`src/rtl/case_sched.sv`:
```
// Round-robin scheduler: four requesters share one combinational decoder.
// Each grant takes one ISSUE cycle and then holds the response until it is accepted or times out.
module case_sched #(
  parameter int CODE_W    = 3,
  parameter int STALL_MAX = 255
) (
  input  logic                  clock,
  input  logic                  reset,
  input  logic [3:0]            req,
  input  logic [3:0]            req_a,
  input  logic [4*CODE_W-1:0]   req_b,
  output logic [3:0]            ack,
  output logic                  dec_en,
  output logic                  dec_a,
  output logic [CODE_W-1:0]     dec_b,
  input  logic [CODE_W-1:0]     dec_c,
  input  logic                  dec_d,
  output logic                  resp_valid,
  input  logic                  resp_ready,
  output logic [1:0]            resp_id,
  output logic [CODE_W-1:0]     resp_c,
  output logic                  resp_d,
  output logic                  busy,
  output logic                  err
);

  typedef enum logic [1:0] {IDLE, ISSUE, RESP} state_t;

  state_t              state;
  logic [1:0]          ptr;
  logic [1:0]          id_q;
  logic [7:0]          stall;

  logic                gnt_vld;
  logic [1:0]          gnt_id;
  logic [1:0]          idx;
  logic                gnt_a;
  logic [CODE_W-1:0]   gnt_b;

  // Search from ptr+1 upward; walking k downward lets the nearest set bit win.
  always_comb begin
    gnt_vld = 1'b0;
    gnt_id  = 2'd0;
    idx     = 2'd0;
    for (int k = 4; k >= 1; k--) begin
      idx = ptr + 2'(k);
      if (req[idx]) begin
        gnt_vld = 1'b1;
        gnt_id  = idx;
      end
    end
    gnt_a = 1'b0;
    gnt_b = '0;
    for (int i = 0; i < 4; i++) begin
      if (gnt_id == 2'(i)) begin
        gnt_a = req_a[i];
        gnt_b = req_b[i*CODE_W +: CODE_W];
      end
    end
  end

  always_ff @(posedge clock) begin
    if (reset) begin
      state      <= IDLE;
      ptr        <= 2'd3;
      id_q       <= 2'd0;
      stall      <= 8'd0;
      err        <= 1'b0;
      ack        <= 4'd0;
      resp_valid <= 1'b0;
      resp_id    <= 2'd0;
      resp_c     <= '0;
      resp_d     <= 1'b0;
      busy       <= 1'b0;
      dec_en     <= 1'b0;
      dec_a      <= 1'b0;
      dec_b      <= '0;
    end else begin
      ack <= 4'd0;
      unique case (state)
        IDLE: begin
          // No grant in the ack cycle: the served requester is still dropping its req.
          if (gnt_vld && ack == 4'd0) begin
            state  <= ISSUE;
            busy   <= 1'b1;
            id_q   <= gnt_id;
            dec_en <= 1'b1;
            dec_a  <= gnt_a;
            dec_b  <= gnt_b;
          end
        end
        ISSUE: begin
          state      <= RESP;
          dec_en     <= 1'b0;
          dec_a      <= 1'b0;
          dec_b      <= '0;
          resp_valid <= 1'b1;
          resp_id    <= id_q;
          resp_c     <= dec_c;
          resp_d     <= dec_d;
          stall      <= 8'd0;
        end
        RESP: begin
          if (resp_ready || stall == 8'(STALL_MAX)) begin
            if (resp_ready) ack <= 4'd1 << id_q;
            else            err <= 1'b1;
            state      <= IDLE;
            busy       <= 1'b0;
            ptr        <= id_q;
            stall      <= 8'd0;
            resp_valid <= 1'b0;
            resp_id    <= 2'd0;
            resp_c     <= '0;
            resp_d     <= 1'b0;
          end else begin
            stall <= stall + 8'd1;
          end
        end
        default: state <= IDLE;
      endcase
    end
  end

endmodule

```
`config.mk`:
```
export PLATFORM = ihp-sg13g2
export DESIGN_NAME = case_sched
export DESIGN_NICKNAME = d
export VERILOG_FILES = /design/src/rtl/case_sched.sv
export SDC_FILE = /design/constraint.sdc
export NUM_CORES = 1
export LEC_CHECK = 0
export BUFFER_PORTS_ARGS = -buffer_cell sg13g2_buf_4
export CAP_MARGIN = 20
export CORE_MARGIN = 24
export CORE_UTILIZATION = 54
export CTS_CLUSTER_DIAMETER = 150
export DETAILED_ROUTE_END_ITERATION = 16
export PLACE_DENSITY = 0.79
export SLEW_MARGIN = 10
export SYNTH_ARGS = -nofsm -noshare
export SYNTH_HDL_FRONTEND = slang
export SYNTH_SLANG_ARGS = --single-unit
```
`constraint.sdc`:
```
create_clock -name clock -period 1.26 [get_ports clock]
set_input_delay 0.189 -clock clock [delete_from_list [all_inputs] [get_ports clock]]
set_output_delay 0.189 -clock clock [all_outputs]
set_load 0.01 [all_outputs]
```
==> results of run 1 <==
synthesized netlist by cell type (2+ instances only):
cell type  count  share of area (%)
mux2_1         8                4.7
xor2_1         4                1.9
buf_1          2               0.47
nor3_1        15                4.4
nor2b_2        2               0.82
nand2b_1       4                1.2
buf_2          2               0.59
dfrbpq_1      32                 51
a21oi_1       16                4.7
nor2b_1        6                1.8
o21ai_1        5                1.5
buf_8          2                1.5
and2_1         4                1.2
nor2_1        21                4.9
nand2_1       18                4.2
nor4_2         2                1.4
inv_1         15                2.6
xnor2_1        3                1.4
nand3_1       10                2.9
a221oi_1       5                2.3
a21o_1         3                1.2
a21oi_2        4                1.9
routing by layer:
layer / part of all wire (%) / wire, um / track usage [%]
Metal2: 55 / 3260 / 14.6
Metal3: 43 / 2540 / 8.21
Metal4: 2.1 / 123 / 0
Metal5: 0 / 0 / 0
kinds of logic after synthesis:
logic type	count (synthesis)	share of synthesized area [%]
AO/OA/AOI/OAI	33	11.6
XOR/XNOR	7	3.28
buffers and inverters	21	5.21
flip-flops	32	50.6
multiplexers	8	4.69
other	1	0.234
AND/OR/NAND/NOR	86	24.4
what timing repair did:
| action | 4_1_cts | 5_1_grt |
|---|---|---|
| gates resized for setup | 0 | 6 |
| endpoints found under the setup margin | 0 | 18 |
| setup buffers | 0 | 2 |
through the flow:
| stage | TNS, ns | worst slack, ns |
|---|---|---|
| 4_1_cts | 0 | 0.0128 |
| 2_1_floorplan | 0 | 0.188 |
| 5_1_grt | -0.0978 | -0.0285 |
| 6_report | 0 | 0.0611 |
| 3_5_place_dp | -0.0899 | -0.0285 |
| 3_3_place_gp | 0 | 0.0252 |
area by class of cell:
| type | instances | area [um2] | area share, % |
|---|---|---|---|
| Clock buffer | 9 | 131 | 3.13 |
| Inverter | 15 | 81.6 | 1.95 |
| Multi-Input combinational cell | 134 | 1380 | 32.9 |
| Sequential cell | 32 | 1570 | 37.5 |
| Tie cell | 32 | 232 | 5.56 |
| Timing Repair Buffer | 58 | 789 | 18.9 |
cell usage in the layout, fill, tap and decap left out, types with 6 or more instances in the layout:
master	synthesis	final
buf_1	2	9
nand3_1	10	10
mux2_1	8	8
inv_1	15	15
nor2_1	21	21
a21oi_1	16	15
tiehi	1	32
nor2b_1	6	6
buf_4	0	55
dfrbpq_1	32	31
nand2_1	18	17
nor3_1	15	14
state kept, by name, indices dropped and copies added (netlist names):
register	count
ack	4
busy	1
dec_a	1
dec_b	3
dec_en	1
err	1
id_q	2
ptr	2
resp_c	3
resp_d	1
resp_id	2
resp_valid	1
stall	8
state	2
power breakdown:
part | internal (W) | switching (W)
registers | 0.00145 | 0.0000424
clock network | 0.000260 | 0.000218
logic | 0.000183 | 0.000156
worst reg2reg max path, delay by kind of cell, from the launching register on:
| family | cells | stage delay, ns |
|---|---|---|
| muxes | 1 | 0.17 |
| and+or+nand+nor | 1 | 0.05 |
| buffers and inverters | 1 | 0.19 |
| AOI/OAI and AO/OA | 3 | 0.45 |
| DFF | 1 | 0.20 |
worst max path at each step:
| stage | endpoint | slack [ns] | cells after the start |
|---|---|---|---|
| after floorplan | dec_a$_SDFFE_PP0P_ | 0.19 | 6 |
| after global placement | dec_b[2]$_SDFFE_PP0P_ | 0.03 | 7 |
| after detailed placement | dec_b[2]$_SDFFE_PP0P_ | -0.03 | 7 |
| after CTS | dec_b[2]$_SDFFE_PP0P_ | 0.01 | 6 |
| after global routing | dec_b[2]$_SDFFE_PP0P_ | -0.03 | 7 |
| final | dec_a$_SDFFE_PP0P_ | 0.06 | 6 |
==> results.py, run 1 <==
metrics = {
    "critical_path": {
        "cp_data_arrival_time_ns": 1.28,
        "rr_worst_depth": 6,
        "r2r_start": "ptr[1]$_SDFFE_PP1P_",
        "cp_top_family": "compound AO/OA/AOI/OAI gates",
        "startpoint": "ptr[1]$_SDFFE_PP1P_",
        "slowest_stage": "dfrbpq_2",
        "cp-start-kind": "register",
        "path_cells": "nand2_2 > a21o_1 > a221oi_1 > buf_4 > mux2_1 > a221oi_1",
        "cp.required_ns": 1.34,
        "critPathMaxFanout": 8,
        "critPathKind": "register to register",
        "max_stage_delay_ns": 0.20,
        "cpMostUsedCell": "a221oi_1",
        "cp-end-kind": "register",
        "path_buf_inv": 1,
        "r2r-end": "dec_a$_SDFFE_PP0P_",
        "ff2ff_setup_slack_ns": 0.06,
    },
    "min_path": {
        "hold_start": "reset",
        "whs_path_depth": 2,
        "min_path_type": "input pin to register",
        "whs_endpoint": "resp_c[1]$_SDFFE_PP0P_",
    },
    "pwr": {
        "p_leak_nw": 107,
        "total_power_w": 0.00231,
        "power.density_mw_per_mm2": 553,
        "ir_drop_v": 0.00402,
    },
    "finish": {
        "area_growth_pct": 35.0,
        "finish.instance_area_mm2": 0.00418,
        "layout-drive-gt1-share_pct": 25.0,
        "fill_cells": 236,
        "fin_cells": 280,
        "antenna_cells": 0,
        "utilization_pct": 77.2,
        "nets": 309,
    },
    "timing": {
        "hold_ws_ns": 0.140,
        "drv_fanout": 0,
        "fin_worst_skew_ns": 0.00514,
        "clock.fmax_ghz": 0.834,
        "slew_viol_final": 0,
        "fin_crit_sh_pct": 95.1,
        "relSlewSlack_pct": 91.4,
        "layout_min_cycle_time_ns": 1.20,
        "finalSetupViolCount": 0,
        "hold_viol_final": 0,
        "worst_pin_slew_ns": 0.215,
    },
    "placement": {
        "place_hpwl_um": 4770,
        "place_congestion": 0.499,
        "io_buffers": 44,
        "place_inst": 269,
        "placed_area_mm2": 0.00401,
    },
    "clock_network": {
        "clock-sinks": 32,
        "root_buffer": "buf_4",
        "cts_tree": "built",
        "clk_latency_ns": 0.22,
        "cts_buffer_depth": 2,
        "numCtsBuffers": 9,
        "ctsHoldBuffers": 0,
        "cts_max_level": 3,
        "clkTransAtPathRegs_ns": 0.04,
    },
    "drt": {
        "routed_wl_um": 5920,
        "viasPerCell": 5.25,
        "wl_per_cell_um": 21.1,
        "drc_errors": 0,
        "drt_iter0_markers": 77,
        "via_count": 1469,
        "first_pass_iters": 4,
        "postRouteAntennaNets": 0,
    },
    "die": {
        "die_y_um": 124,
        "fp.dieW_um": 124,
        "ios": 45,
        "tapCellCount": 0,
        "dieArea_mm2": 0.0153,
        "core_mm2": 0.00541,
        "initial_core_util_pct": 57.2,
        "rows": 19,
    },
    "global_route": {
        "track_usage_pct": 5.50,
        "grt_pass1_wl_um": 9350,
        "grt_overflow": 0,
        "grt_max_degree": 9,
        "grt_pass1_vias": 1537,
        "antenna_found_initial": 0,
    },
    "yosys": {
        "ys_types": 27,
        "ys_seq_elements": 32,
        "syn-instance-count": 188,
        "ys_warn_count": 1,
        "synthFlopType": "dfrbpq_1",
        "synth_seq_area_share_pct": 50.6,
        "synth_area_mm2": 0.00310,
        "avgSynthCellArea_um2": 16.5,
    },
    "run": {
        "cap_violations": 0,
    },
    "run_status": {
        "status": "finished clean",
    },
}
(Power assumes the default switching activity.)
==> run 2, diff against run 1 <==
==> constraint.sdc (replaced) <==
create_clock -name clock -period 1.26 [get_ports clock]
set_input_delay 0.126 -clock clock [delete_from_list [all_inputs] [get_ports clock]]
set_output_delay 0.126 -clock clock [all_outputs]
set_load 0.01 [all_outputs]
==> results.py, run 2 (same netlist as run 1, synthesis figures left out) <==
metrics = {
    "run_status": {
        "status": "finished clean",
    },
    "timing": {
        "finalSetupViolCount": 0,
        "clock.fmax_ghz": 0.847,
        "fin_crit_sh_pct": 93.7,
        "fin_ws_ns": 0.0790,
        "rsz0062_at_grt": "no",
        "slew_viol_final": 0,
        "fin_setup_tns_ns": 0,
        "layout_min_cycle_time_ns": 1.18,
        "drv_fanout": 0,
        "hold_viol_final": 0,
        "relSlewSlack_pct": 89.2,
        "fin_worst_skew_ns": 0.00441,
        "worst_pin_slew_ns": 0.271,
    },
    "die": {
        "tapCellCount": 0,
        "fp.dieW_um": 124,
        "initial_core_util_pct": 57.2,
        "core_mm2": 0.00541,
        "ios": 45,
        "rows": 19,
        "dieArea_mm2": 0.0153,
        "die_y_um": 124,
    },
    "drt": {
        "viasPerCell": 5.26,
        "first_pass_iters": 5,
        "routed_wl_um": 6060,
        "drc_errors": 0,
        "drt_iter0_markers": 67,
        "metal3_length_um": 2480,
        "wl_per_cell_um": 21.9,
        "via_count": 1457,
        "postRouteAntennaNets": 0,
        "metal4_length_um": 102,
        "wl_metal2_um": 3470,
    },
    "critical_path": {
        "cp-start-kind": "register",
        "critPathMaxFanout": 8,
        "critPathKind": "register to register",
        "startpoint": "ptr[1]$_SDFFE_PP1P_",
        "cp-end-kind": "register",
        "r2r_start": "ptr[1]$_SDFFE_PP1P_",
        "cp_data_arrival_time_ns": 1.25,
        "cp.required_ns": 1.33,
    },
    "min_path": {
        "min_path_type": "input pin to register",
        "hold_start": "reset",
    },
    "global_route": {
        "track_usage_pct": 5.44,
        "antenna_found_initial": 0,
        "grt_pass1_vias": 1494,
        "grt_max_degree": 9,
        "grt_pass1_wl_um": 9180,
        "grt_overflow": 0,
    },
    "finish": {
        "layout-drive-gt1-share_pct": 23.8,
        "nets": 306,
        "largest-register": "stall",
        "reg_top3": "stall: 8 flops, ack: 4 flops",
        "final_common_cell": "buf_4",
        "antenna_cells": 0,
        "area_growth_pct": 33.2,
        "final_cell_mix": "buf_4 (54), tiehi (32), dfrbpq_1 (31), nor2_1 (21), nand2_1 (18)",
        "largest_register_ffs": 8,
        "utilization_pct": 76.2,
    },
    "clock_network": {
        "cts_max_level": 3,
        "numCtsBuffers": 9,
        "clk_latency_ns": 0.21,
        "clkTransAtPathRegs_ns": 0.04,
        "cts_setup_buffers": 0,
        "clock-sinks": 32,
        "ctsHoldBuffers": 0,
        "cts_buffer_depth": 2,
        "cts_tree": "built",
        "root_buffer": "buf_4",
    },
    "pwr": {
        "p_sw_share_pct": 18.3,
        "comb_power_share_pct": 14.4,
        "switching_power_w": 0.000423,
        "ir_drop_v": 0.0139,
        "p_leak_nw": 104,
        "clkPwrFrac_pct": 21.1,
        "intPower_w": 0.00189,
        "power.density_mw_per_mm2": 560,
        "power_frac_seq_pct": 64.6,
    },
    "placement": {
        "dpl_worst_slack_ns": 0.0452,
        "place_congestion": 0.501,
        "io_buffers": 44,
        "place_hpwl_um": 5000,
    },
    "run": {
        "cap_violations": 0,
    },
}
-- run 2: cell types whose count changed in the layout (fill, tap and decap cells not counted) --
cell,before,now
buf_1,9,8
buf_4,55,54
a21oi_1,15,16
nand2_1,17,18
nand2_2,1,0
a21oi_2,5,4
buf_8,2,1
-- run 2: worst max-delay path, stage by stage (launching register included) --
cell and delay, ns:
dfrbpq_2 0.20, nand2_1 0.05, a21o_1 0.12, a221oi_1 0.17, buf_4 0.18, mux2_1 0.17, a221oi_1 0.14
-- run 2: per-layer routing --
metal   global-route usage [%]  share of wire, %  vias to the layer above
Metal1                       -                 -                      814
Metal2                    14.3                57                      618
Metal3                    8.21                41                       25
Metal4                       0               1.7                        0
Metal5                       0                 0                        -
-- run 2: path summary, 6_finish.rpt --
| path | endpoint | slack, ns | cells past startpoint |
|---|---|---|---|
| worst min-delay path | resp_c[1]$_SDFFE_PP0P_ | 0.07 | 2 |
| worst max register to register | dec_b[0]$_SDFFE_PP0P_ | 0.08 | 6 |
| worst min register to register | stall[7]$_SDFFE_PP0P_ | 0.29 | 2 |
| worst max-delay path | dec_b[0]$_SDFFE_PP0P_ | 0.08 | 6 |
-- run 2: final cells by class --
class | instances | area, um2
multi-input cells | 134 | 1370
fillers | 250 | 1290
inverters | 15 | 81.6
repair buffers | 55 | 744
clock buffers | 9 | 131
tie cells | 32 | 232
flip-flops and latches | 32 | 1570
-- run 2: per-stage QoR --
step                cell area, um2  instances  total power [W]  hold slack (ns)
CTS                           4110        277          0.00232           0.0643
global route                  4130        277          0.00239           0.0586
global placement              3980        268          0.00183            0.272
floorplan                     3320        219          0.00168            0.185
detailed placement            3980        268          0.00184            0.283
finish                        4130        277          0.00231           0.0688
-- run 2: power groups by stage --
stage	clock (W)	sequential (W)	combinational, W
finish	0.000486	0.00149	0.000332
global route	0.000530	0.00150	0.000364
detailed placement	0	0.00151	0.000331
global placement	0	0.00150	0.000323
floorplan	0	0.00150	0.000178
CTS	0.000498	0.00149	0.000332
-- run 2: timing repair --
action,4_1_cts,5_1_grt
endpoints found under the hold margin,0,0
resized for setup,0,3
setup endpoints to repair,0,8
